[config.mk]
export PLATFORM = asap7
export DESIGN_NAME = wfifo_level
export DESIGN_NICKNAME = d
export VERILOG_FILES = /design/src/rtl/fifo_pkg.sv /design/src/rtl/sync_r2w.sv /design/src/rtl/wfifo_level.sv
export SDC_FILE = /design/constraint.sdc
export NUM_CORES = 1
export LEC_CHECK = 0
export BUFFER_PORTS_ARGS = -buffer_cell BUFx2_ASAP7_75t_R
export CELL_PAD_IN_SITES_DETAIL_PLACEMENT = 1
export CELL_PAD_IN_SITES_GLOBAL_PLACEMENT = 1
export CORE_MARGIN = 1
export CORE_UTILIZATION = 38
export CORNER = TC
export CTS_CLUSTER_DIAMETER = 25
export DETAILED_ROUTE_END_ITERATION = 12
export MAX_ROUTING_LAYER = M5
export PLACE_DENSITY_LB_ADDON = 0.1
export REMOVE_ABC_BUFFERS = 1
export SETUP_SLACK_MARGIN = 2.0
export SYNTH_ARGS = -nofsm -noshare
export SYNTH_HDL_FRONTEND = slang
export SYNTH_SLANG_ARGS = --single-unit
export TNS_END_PERCENT = 10
[constraint.sdc]
# times in ps, capacitances in fF
create_clock -name wclk -period 460 [get_ports wclk]
set_input_delay 0 -clock wclk [delete_from_list [all_inputs] [get_ports wclk]]
set_output_delay 0 -clock wclk [all_outputs]
set_load 5 [all_outputs]
[src/rtl/fifo_pkg.sv]
// Shared FIFO helpers: Gray-to-binary conversion and the almost-full FSM state.
package fifo_pkg;

  localparam int G2B_MAXW = 32;

  typedef enum logic {
    AF_NORMAL = 1'b0,
    AF_FULL   = 1'b1
  } afull_state_t;

  // Cumulative XOR from the MSB down. Callers zero-extend to G2B_MAXW and
  // narrow the result; bits at or above width come back as zero.
  function automatic logic [G2B_MAXW-1:0] gray2bin(input logic [G2B_MAXW-1:0] g,
                                                  input int width);
    logic [G2B_MAXW-1:0] b;
    logic                acc;
    b   = '0;
    acc = 1'b0;
    for (int i = G2B_MAXW-1; i >= 0; i--) begin
      if (i < width) begin
        acc  = acc ^ g[i];
        b[i] = acc;
      end
    end
    return b;
  endfunction

endpackage

[src/rtl/sync_r2w.sv]
// Generic two-flop synchroniser; q is the second stage with no logic between stages.
module sync_r2w #(
  parameter int WIDTH = 5
) (
  input  logic             wclk,
  input  logic             wrst_n,
  input  logic [WIDTH-1:0] d,
  output logic [WIDTH-1:0] q
);

  logic [WIDTH-1:0] meta;

  always_ff @(posedge wclk or negedge wrst_n) begin
    if (!wrst_n) begin
      meta <= '0;
      q    <= '0;
    end else begin
      meta <= d;
      q    <= meta;
    end
  end

endmodule

[src/rtl/wfifo_level.sv]
// Write-domain view of the async FIFO: synced read pointer, occupancy,
// almost-full flag with hysteresis, high watermark and sticky overrun error.
module wfifo_level
  import fifo_pkg::*;
#(
  parameter int ADDRSIZE     = 4,
  parameter int AFULL_THRESH = 12,
  parameter int AFULL_HYST   = 2
) (
  input  logic                wclk,
  input  logic                wrst_n,
  input  logic [ADDRSIZE:0]   rptr,
  input  logic [ADDRSIZE:0]   wptr,
  input  logic                werr_clr,
  output logic [ADDRSIZE:0]   wrptr2,
  output logic [ADDRSIZE:0]   wlevel,
  output logic                walmost_full,
  output logic [ADDRSIZE:0]   wpeak,
  output logic                werr
);

  localparam int PW = ADDRSIZE + 1;
  localparam logic [PW-1:0] DEPTH_V  = PW'(2**ADDRSIZE);
  localparam logic [PW-1:0] SET_V    = PW'(AFULL_THRESH);
  localparam logic [PW-1:0] REL_V    = PW'(AFULL_THRESH - AFULL_HYST);

  logic [PW-1:0] rbin_w, wbin_c, diff;
  logic          over;
  afull_state_t  af_q;

  sync_r2w #(.WIDTH(PW)) u_sync (
    .wclk   (wclk),
    .wrst_n (wrst_n),
    .d      (rptr),
    .q      (wrptr2)
  );

  // Binary view of the second sync stage; it is zero whenever wrptr2 is reset,
  // and keeping it off an extra flop holds rptr->wlevel at three edges.
  always_comb begin
    rbin_w = PW'(gray2bin(G2B_MAXW'(wrptr2), PW));
    wbin_c = PW'(gray2bin(G2B_MAXW'(wptr), PW));
    diff   = wbin_c - rbin_w;
    over   = (diff > DEPTH_V);
  end

  always_ff @(posedge wclk or negedge wrst_n) begin
    if (!wrst_n) begin
      wlevel <= '0;
      wpeak  <= '0;
      werr   <= 1'b0;
      af_q   <= AF_NORMAL;
    end else begin
      // Raw diff is kept unsaturated so a corrupt pointer stays visible.
      wlevel <= diff;

      if (over)          werr <= 1'b1;
      else if (werr_clr) werr <= 1'b0;

      if (werr_clr)          wpeak <= diff;
      else if (diff > wpeak) wpeak <= diff;

      case (af_q)
        AF_NORMAL: if (diff >= SET_V) af_q <= AF_FULL;
        AF_FULL:   if (diff <  REL_V) af_q <= AF_NORMAL;
        default:   af_q <= AF_NORMAL;
      endcase
    end
  end

  assign walmost_full = (af_q == AF_FULL);

endmodule

* Word level (Yosys, flattened, before mapping)
Cells that the tools add are included.
** Word-level totals
- Bits in writable memories :: 0
- Logic and storage cells :: 29
- Memories :: 0
- Bits in latches :: 0
- ROM bits :: 0
- Register bits after elaboration :: 22
** Cells by class
- Shift-type cells :: 0
- Equality and inequality tests :: 0
- Bitwise gates (word level) :: 9
- $mul :: 0
- Divide/modulo/power cells :: 0
- Reduce and logical (&&, ||, !) cells :: 2
- Magnitude comparators :: 4
- Add/sub/neg operators :: 1
- Muxes and demuxes :: 7
** Operators by type and width (count)
- $mux 5 :: 2
- $xor 1x1->1 :: 8
- $ge 5x4->1 const B :: 1
- $gt 5x5->1 :: 1
- $gt 5x5->1 const B :: 1
- $lt 5x4->1 const B :: 1
- $sub 5x5->5 :: 1
- $mux 1 :: 4
- $reduce_bool 2->1 :: 2
- $pmux 1 s2 :: 1
- $not 1->1 :: 1

* Longest topological paths before layout
Gate-level depths: netlist of run 1.
- Word-level depth :: 8
- Mapped depth :: 13

* Modules after synthesis
From an unflattened synthesis of run 1, not the netlist that was laid out.
** Unflattened totals
- Cell total of the unflattened synthesis :: 104
- Area, all modules :: 16.738 sq um
** Modules (own cells, without submodules)
- wfifo_level :: area an instance 12.174 sq um, cells each 83, times used 1
- sync_r2w :: area an instance 4.564 sq um, cells each 21, times used 1

* Worst setup path after synthesis of run 1
No wires, ideal clock.
- Path kind :: register to register
- From :: register u_sync.q[4]
- To :: register wpeak[2]
- Path slack :: -71.2 ps
- Required time :: 440.0 ps
- Library setup time :: 20.0 ps
- Buffers on the path :: 0
- Stages on the path, launching flop included :: 14
- Data arrival time :: 511.3 ps
- Clock period less this slack :: 531.2 ps
- Path through :: DFFASRHQNx1 XNOR2x1 XNOR2x2 XNOR2x2 INVx1 AND2x2 FAx1 INVx1 FAx1 OA211x2 AO221x2 NOR2x2 OA211x2 AO21x2
** Between the ends
- Cells in the longest elaborated chain, start to end :: 7
- Elaborated cells on any way between the ends :: 9
- Classes of those cells :: 1 x add/sub; 1 x order compare; 2 x mux; 4 x bitwise; 1 x reduce/logical
** Ends and longest elaborated chain
- start: declaration :: RTL line sync_r2w.sv:8 : output logic [WIDTH-1:0] q
- start signal: assignment :: RTL line sync_r2w.sv:19 : q <= meta;
- $xor 1x1->1 * (2 in a row) :: RTL line fifo_pkg.sv:21 : acc = acc ^ g[i];
- $xor 1x1->1 (2 in a row) :: RTL line fifo_pkg.sv:21
- $sub 5x5->5 * :: RTL line wfifo_level.sv:43 : diff = wbin_c - rbin_w;
- net diff[2] :: RTL line wfifo_level.sv:27 : logic [PW-1:0] rbin_w, wbin_c, diff;
- $gt 5x5->1 or $mux 5 (tied branches) :: RTL line wfifo_level.sv:61 : else if (diff > wpeak) wpeak <= diff;
- $reduce_bool 2->1 (no source line) or $mux 5 (tied branches)
- end signal: assignment :: RTL line wfifo_level.sv:60 : if (werr_clr) wpeak <= diff;
- end signal: assignment :: RTL line wfifo_level.sv:61
- end: declaration :: RTL line wfifo_level.sv:18 : output logic [ADDRSIZE:0] wpeak,
Mark *: on every way through the listed nets, which the timed path passes. The rest lies on a longest branch. The select of a mux whose other input is x is not followed.
A chain may end at the register's enable or synchronous reset.

* Worst setup path in the final report of run 1
- From :: register u_sync.q[4]
- To :: register wpeak[1]
** Between the ends
- Cells in the longest elaborated chain, start to end :: 7
- Elaborated cells on any way between the ends :: 9
- Classes of those cells :: 1 x add/sub; 1 x order compare; 2 x mux; 4 x bitwise; 1 x reduce/logical
** Ends and longest elaborated chain (RTL line)
- $xor 1x1->1 * (2 in a row) :: fifo_pkg.sv:21
- $xor 1x1->1 (2 in a row) :: fifo_pkg.sv:21
- $sub 5x5->5 * :: wfifo_level.sv:43
- net diff[2] :: wfifo_level.sv:27
- $gt 5x5->1 * :: wfifo_level.sv:61
- $reduce_bool 2->1 (no source line) *
Marks and branches as above.

==> results.txt, run 1 <==
The placed wire-length estimate after detailed placement came out at 226.4 um. The region available for standard cell placement spans 39.23 um^2. The placed cell count came out at 196. The antenna violation net count after detailed routing came out at 0.

The critical path arrival is 507 ps. The number of nets in the final layout is 200. The vias per cell came out at roughly 5.0. The cell sitting at the root of the clock tree is a BUFx2.

Leaving out fill and tap cells, the most frequent cells in the layout are 58 x BUFx2, 27 x INVx1, 22 x DFFASRHQNx1, 22 x TIEHIx1, 10 x BUFx3. The worst setup path category is flop to flop. The total congestion overflow after global routing came out at 0.

The endpoint of the most critical register-to-register path is wpeak[1]$_DFFE_PN0P_. The pin count of the biggest net entering global routing came out at 23. The Yosys warning count came out at 1.

Setup repair after global routing could not meet its margin everywhere. The number of standard cells after synthesis is 94. Summing over every cut layer, the via total after detailed routing is between 1000 and 1500. The clock-pin transition on the worst setup and hold timing paths is around 41 ps. The proportion of synthesized chip area in sequential cells is 0.5401.

The count of final setup violators came out at 4. 30 I/O pins were placed. Dividing the detail-routed wire length by the instance count gives 1.504 um. The kind of cell with the highest combined delay along the critical path is compound AO/OA/AOI/OAI gates. The time the final worst path needs with I/O delays and setup came out at between 400 and 500 ps. The DRC violation count after routing came out at 0. Across the run, the number of max-cap violations was 0. For the worst setup path, the data required time is 494 ps.

The via count of the first global-routing pass was approximately 1100. The CTS tree is built. The average size of a mapped cell is roughly 0.16 um^2. Buffers inserted during clock tree synthesis total 3. The layout overhead on the synthesized area came out at 48.63%. The post-synthesis instance area is ~15 um^2. In the final layout, the share of cells above drive strength 1 is 0.5380. The number of standard cells in the final layout excluding fillers came out at between 200 and 250. The worst-case clock buffer depth came out at 2. The floorplan die height is roughly 8.4 um.

The count of cells along the worst register-to-register path came out at 14. The register-to-register path setup slack is -13 ps. The first-pass GRT wire length came out at around 510 um. The total count of hold-check failures in the final report came out at 0. The die is 8.374 um wide.

The top fanout value on the critical path came out at 5. The slew at the pin closest to its max-slew limit is around 98 ps. In the global route stage, overall resource usage came out at 0.07604. The kind of launch point of the worst setup path is a flop.

The reg-to-reg critical path startpoint is u_sync.q[4]$_DFF_PN0_. The distinct cell type count of the synthesized netlist came out at 21. In this run the worst hold path is classified as primary input to asynchronous set/reset pin. The total buffers and inverters traversed by the critical path came out at 3.

The overall power consumption is between 0.2 and 0.3 mW. The minimum setup slack in the final design is -12.62 ps. The checks that failed: negative setup slack. STA classifies the critical path endpoint as a flop.

For this design, the slowest cell found on the critical path is DFFASRHQNx1. The run finished, with violations left. Walking the worst path, the cells encountered are XNOR2x1, XNOR2x2, XNOR2x2, INVx2, AND2x4, FAx1, INVx1, FAx1, BUFx3, OA211x2, AO221x2, NOR2x2, OA211x2, AO21x2. The clock insertion delay at the later pin of the skew report came out at about 50 ps. The stage delay of the slowest cell on the critical path came out at 73 ps.

The sum of routed wire length over all layers is 346 um. The largest clock skew in the final design came out at 4.771 ps. The total clock sinks is 22. The cell row count came out at 23. The number of H-tree levels came out at 1. In this run the static leakage power is approximately 14 nW. The areal power density over the cells came out at between 10000 and 15000 nW/um^2.

The initial core utilization came out at 0.3935. At the end of routability-driven placement, the weighted congestion stood at between 0.5 and 0.6. The final number of max-transition violations is 0. The normalized max-slew margin is 0.6932. The synthesized design contains 22 register bits. The number of DRC markers after the initial detailed-route iteration is 24. For this run, the share of the core covered by cells in the final layout is 0.5849. The number of inserted diodes came out at 0. Leaving out fill and tap cells, the most frequent cell in the layout is BUFx2. The peak clock frequency supported by timing came out at 2.116 GHz. The count of buffers added on input and output ports is 29. In the finished design, the share of the clock period the worst path needs comes to 1.027. The first detailed-routing pass ran for 2 iterations. The die covers between 70 and 80 um^2.

IR analysis of the VDD net gives a maximum drop of between 2 and 3 mV.
## worst max-delay path by stage
stage / from / to / slack (ps) / depth (start not counted)
after floorplan: u_sync.q[4]$_DFF_PN0_ / wpeak[2]$_DFFE_PN0P_ / -71 / 13
final: u_sync.q[4]$_DFF_PN0_ / wpeak[1]$_DFFE_PN0P_ / -13 / 14
after detailed placement: u_sync.q[4]$_DFF_PN0_ / wpeak[1]$_DFFE_PN0P_ / -22 / 11
after global placement: u_sync.q[4]$_DFF_PN0_ / wpeak[1]$_DFFE_PN0P_ / -15 / 11
after global routing: u_sync.q[4]$_DFF_PN0_ / wpeak[1]$_DFFE_PN0P_ / -29 / 14
after CTS: u_sync.q[4]$_DFF_PN0_ / wpeak[1]$_DFFE_PN0P_ / -13 / 14
## where the power goes
group | switching [mW] | internal (mW)
clock | 0.0185 | 0.00771
combinational | 0.0887 | 0.0751
sequential | 0.0102 | 0.0755
total | 0.117 | 0.158
## through the flow
| stage | hold slack (ps) | area (um^2) | setup WS [ps] | TNS, ps |
|---|---|---|---|---|
| finish | 2.286 | 22.95 | -12.62 | -41.57 |
| global route | 2.415 | 22.95 | -29.17 | -107.1 |
| global placement | 5.372 | 20.34 | -14.59 | -55.10 |
| floorplan | -21.16 | 16.36 | -71.22 | -275.7 |
| CTS | 2.450 | 22.79 | -13.09 | -45.02 |
| detailed placement | 5.496 | 20.34 | -22.21 | -83.11 |
## sequential cells by signal, summed over array words and instances, names as in the netlist
| name | count |
|---|---|
| u_sync.meta | 5 |
| u_sync.q | 5 |
| wlevel | 5 |
| walmost_full | 1 |
| wpeak | 5 |
| werr | 1 |
## worst min-delay path, stage by stage
cell	delay, ps
BUFx2	13
BUFx2	16
BUFx2	15
BUFx2	49
## metal layers
metal,track usage,wire length (um),vias to the layer above
M4,0.02238,25,18
M5,0.01525,14,0
M2,0.1204,115,639
M7,-,0,-
M6,-,0,0
M3,0.1249,190,60
M1,-,-,443
## synthesized netlist by cell type
master,number,area [um^2]
AND2x2,1,0.08748
AO21x1,4,0.3499
AO21x2,3,0.3062
AO221x2,1,0.1604
AO22x1,2,0.2624
AOI21x1,2,0.2333
DFFASRHQNx1,22,8.340
FAx1,2,0.4082
INVx1,28,1.225
NOR2x2,1,0.1458
OA211x2,7,0.8165
OA21x2,1,0.1021
OA22x2,1,0.1458
OAI21x1,1,0.1166
OAI22x1,1,0.1458
OR4x2,1,0.1166
TIEHIx1,1,0.04374
XNOR2x1,1,0.1750
XNOR2x2,9,1.443
XOR2x1,1,0.1750
XOR2x2,4,0.6415
## cell families after synthesis
logic type                 count (synthesis)  synth area share
and+or+nand+nor                            3           0.02266
DFF                                       22            0.5401
adders and majority gates                  2           0.02644
other                                      1          0.002833
AOI/OAI and AO/OA                         23            0.1709
xor gates and xnor gates                  15            0.1577
buffers and inverters                     28           0.07932
## area by class of cell
type	instances	area, um^2
Clock buffer	3	0.2187
Clock inverter	1	0.07290
Fill cell	308	16.29
Inverter	28	1.239
Multi-Input combinational cell	43	5.890
Sequential cell	22	8.340
Tap cell	46	1.341
Tie cell	22	0.9623
Timing Repair Buffer	65	4.884
## repair_timing
item,4_1_cts,5_1_grt
hold buffers,26,0
endpoints found under the setup margin,4,4
gates resized for setup,0,2
gates cloned,0,0
setup buffers,3,1
hold endpoints to repair,31,0
pin swaps,2,0
No activity file was read; power rests on OpenSTA's default activity.
==> run 2: changes to the inputs <==
- CORE_UTILIZATION: 38 -> 39
- SYNTH_HIERARCHICAL: unset -> 1
- SYNTH_MINIMUM_KEEP_SIZE: unset -> 0
==> run 2 against run 1 <==
Compared with the run above: the flow still finishes with violations (negative setup slack); synthesized cell count is 11% higher; combinational power is 3% lower; sequential cell count is the same; register-to-register slack better by 2 ps; via count grew 1.3%; hold slack improved by 0.11 ps; core utilization is 1.7 points higher; clock power increased by 19%; global-route usage grew 0.059 points; clock skew down 0.12 ps; die area is 4.3% higher; sequential power is 3.4% lower; critical endpoint is now wpeak[3]$_DFFE_PN0P_; highest routed layer unchanged.
==> results.txt, run 2 <==
The critical path starts at u_sync/q[3]$_DFF_PN0_. The worst register-to-register path ends at wpeak[3]$_DFFE_PN0P_. The global router's overall resource usage is 0.07663 (+0.0005897). The placed cell count is 207 (+5.6%). The total routed wire length on the M2 layer is 127 um (+10%). The number of standard cells after synthesis is 104 (+11%). The Yosys warning count came to 33 (+32).

The share of layout cells above drive strength 1 came out at 0.5855 (+0.04745). The required time of the critical path came out at 493 ps (-2 ps). DFFASRHQNx1 is the most common cell in the netlist.

The final hold slack came out at 2.395 ps (+0.1086 ps). The number of fillers in the final layout is 309 (+0.32%). The total clock sinks came out at 22 (unchanged).

The critical path arrival came out at 504 ps (-4 ps). The post-synthesis instance area came out at 16.74 um^2 (+8.4%). The initial core utilization is 0.4159 (+0.02242). The routed wire length on M4 is 18 um (-28%).

The tree is rooted in a BUFx2. The total count of hold-check failures in the final report came out at 0 (unchanged). The core area is 40.24 um^2 (+2.6%). The share of Yosys cell area claimed by the top area cell type came out at 0.4983 (-0.04187). The width of the die is 8.551 um (+2.1%). Yosys attributes the largest share of cell area to DFFASRHQNx1 50%, XNOR2x2 8.6%, OA21x2 4.9%. The clock insertion delay at the later pin of the skew report is 48 ps (-2 ps). The leakage component of the power came out at 15.51 nW (+9.1%).

The pin count of the biggest net entering global routing came out at 23 (unchanged). The run finished, with violations left. The critical path in this run is classified as flop to flop. The first-pass GRT wire length is 555 um (+9.7%). The cell row count is 23 (unchanged).

The areal power density over the cells is 11270 nW/um^2 (-6.2%). The total buffers and inverters traversed by the critical path is 4 (+1). Walking the worst path, the cells encountered are INVx3, XOR2x1, XNOR2x2, XNOR2x1, INVx1, AND2x2, FAx1, INVx1, FAx1, BUFx3, OA211x2, AO221x1, OA21x2, NOR2x2, OA21x2. After synthesis, the most frequently instantiated cells are 22 x DFFASRHQNx1, 17 x INVx1, 10 x INVx3, 9 x XNOR2x2, 8 x OA21x2. The placed wire-length estimate after detailed placement is 240.4 um (+6.2%). The routed wirelength normalized by instance count is 1.389 um (-7.7%).

The worst ir drop on vdd is 3.857 mV (+41%). The share of flip-flops with an asynchronous set or reset after synthesis is 1.000 (unchanged). The worst-case clock buffer depth came out at 2 (unchanged).

The layout overhead on the synthesized area came out at 44.60%. The overall power consumption came out at 0.2728 mW (-1.1%). The worst setup path is captured at a flop. The total congestion overflow after global routing came out at 0 (unchanged). The vias per cell came out at 4.916 (-2.5%). The number of inserted diodes came out at 0 (unchanged).

The register-to-register path setup slack is -11 ps (+2 ps). The time the final worst path needs with I/O delays and setup is 470.9 ps (-1.712 ps). The worst setup path is launched from a flop.

The share of the clock period used by the worst path after layout came to 1.024 (-0.003722). Leaving out fill and tap cells, the most frequent cell in the layout is BUFx2. The final weighted congestion of routability-driven global placement is 0.5306 (-2.0%). The number of H-tree levels is 1 (unchanged). The number of register bits inferred by synthesis came out at 22 (unchanged). The total vias in the final route came to 1175 (+1.3%). The number of iterations in the first detailed-routing pass came out at 2 (unchanged). TritonCTS built the clock tree.

The number of DRC markers after the initial detailed-route iteration came to 30 (+25%). The worst register-to-register path begins at u_sync/q[3]$_DFF_PN0_. The worst slack at placement is -8.332 ps (+13.88 ps). The count of buffers inserted at the top-level ports is 29 (unchanged). The final number of max-transition violations came out at 0 (unchanged).

The total of cells resized after clock tree synthesis came out at 0 (unchanged). The sum of routed wire length over all layers came out at 332 um (-4.0%). The number of top-level pins came out at 30 (unchanged). Setup repair after global routing could not meet its margin everywhere. DFFASRHQNx1 takes more of the synthesized area than any other cell. The largest clock skew in the final design came out at 4.647 ps (-0.1248 ps). The distinct cell type count of the synthesized netlist was 26 (+24%).

The proportion of synthesized chip area in sequential cells is 0.4983 (-0.04187). The final standard cell utilization of the core is 0.6014 (+0.01654). The DRC violation count after routing is 0 (unchanged).

The antenna violation net count after detailed routing came out at 0 (unchanged). The amount of wire on M3 after detailed routing came to 170 um (-11%). The CTS buffer count came out at 3 (unchanged).

The number of maximum-capacitance constraint violations was 0 (unchanged). The final reports fail on negative setup slack. The number of standard cells in the final layout excluding fillers is 239 (+3.9%). The number of nets in the final layout came out at 209 (+4.5%). The via count of the first global-routing pass came out at 1215 (+6.9%). The path type of the worst min-delay path is primary input to asynchronous set/reset pin.

The top fanout value on the critical path is 5 (unchanged). The clock-pin transition on the worst setup and hold timing paths came out at 39 ps (-2 ps). The stage delay of the slowest cell on the critical path came out at 71 ps (-2 ps). The minimum setup slack in the final design came out at -10.91 ps (+1.712 ps).

The peak clock frequency supported by timing came out at 2.124 GHz (+0.36%). The count of cells along the worst register-to-register path came to 15 (+1). The top flip-flop cell by instance count after synthesis is DFFASRHQNx1.

On the critical path the largest part of the delay comes from compound AO/OA/AOI/OAI gates. The floorplan die height came out at 8.551 um (+2.1%). The die area came out at 73.12 um^2 (+4.3%). The library cells used most frequently in the layout, excluding fill and tap cells, are 58 x BUFx2, 22 x DFFASRHQNx1, 22 x TIEHIx1, 17 x INVx1, 11 x BUFx3. The average size of a mapped cell is 0.1609 um^2 (-2.0%).

The count of final setup violators came out at 4 (unchanged). The slew at the pin closest to its max-slew limit came out at 95.75 ps (-2.422 ps). The normalized max-slew margin is 0.7008 (+0.007568). The largest individual stage delay along the critical path comes from the cell DFFASRHQNx1.
==> run 2: cell types whose count changed in the layout (fill, tap and decap cells not counted), sizes merged, moves of 2 or more <==
cell | previous run | this run
OR2 | 0 | 2
OA21 | 1 | 8
OR3 | 0 | 3
INV | 29 | 27
OA211 | 7 | 4
XOR2 | 5 | 3
XNOR2 | 10 | 13
AND3 | 0 | 2
BUF | 68 | 70
==> run 2: area by class of cell <==
cell class | instances | area, um^2 | share of cell area
Sequential cell | 22 | 8.340 | 0.3446
Multi-Input combinational cell | 52 | 6.721 | 0.2777
Timing Repair Buffer | 66 | 4.972 | 0.2054
Inverter | 27 | 1.473 | 0.06084
Tap cell | 46 | 1.341 | 0.05542
Tie cell | 22 | 0.9623 | 0.03976
Clock buffer | 4 | 0.3937 | 0.01627
==> run 2: stage by stage <==
stage	area, um^2	setup TNS (ps)
2_1_floorplan	17.50	-303.5
3_3_place_gp	21.74	-12.57
3_5_place_dp	21.74	-31.10
4_1_cts	24.20	-60.48
5_1_grt	24.20	-112.2
6_report	24.20	-40.32
==> run 2: where the power goes <==
| group | total, mW | internal (mW) | leakage [nW] | switching [mW] |
|---|---|---|---|---|
| clock | 0.0313 | 0.0140 | 0.443 | 0.0172 |
| sequential | 0.0828 | 0.0738 | 3.98 | 0.00900 |
| combinational | 0.159 | 0.0774 | 11.1 | 0.0813 |
| total | 0.273 | 0.165 | 15.5 | 0.108 |
==> run 2: how the worst max path moves through the flow <==
stage	cells past startpoint	slack [ps]	endpoint
2_1_floorplan	14	-77	wpeak[2]$_DFFE_PN0P_
3_5_place_dp	15	-8	wpeak[1]$_DFFE_PN0P_
6_report	15	-11	wpeak[3]$_DFFE_PN0P_
4_1_cts	15	-16	wpeak[3]$_DFFE_PN0P_
3_3_place_gp	15	-4	wpeak[1]$_DFFE_PN0P_
5_1_grt	15	-29	wpeak[3]$_DFFE_PN0P_
==> run 2: kinds of logic after synthesis <==
kind of cell,synth area share
AOI/OAI and AO/OA,0.1472
xor gates and xnor gates,0.1577
adders and majority gates,0.02439
buffers and inverters,0.09495
DFF,0.4983
other,0.005226
and+or+nand+nor,0.07230
==> run 2: what timing repair did <==
| item | in CTS | in global routing |
|---|---|---|
| setup endpoints to repair | 4 | 4 |
| endpoints found under the hold margin | 30 | 0 |
| setup buffers | 2 | 0 |
| gates cloned | 0 | 0 |
| pin swaps | 4 | 1 |
| hold buffers | 26 | 0 |
==> run 2: worst reg2reg max path, stage delays in order (launching register included) <==
cell	delay (ps)
DFFASRHQNx1	71
INVx3	14
XOR2x1	26
XNOR2x2	42
XNOR2x1	24
INVx1	10
AND2x2	21
FAx1	21
INVx1	22
FAx1	43
BUFx3	27
OA211x2	31
AO221x1	31
OA21x2	32
NOR2x2	17
OA21x2	24
==> run 2: layer usage <==
layer / global-route usage / share of wire / vias to the layer above
M1: - / - / 462
M3: 0.1250 / 0.51 / 53
M6: - / 0 / 0
M7: - / 0 / -
M2: 0.1165 / 0.38 / 646
M5: 0.02405 / 0.045 / 0
M4: 0.02027 / 0.054 / 14
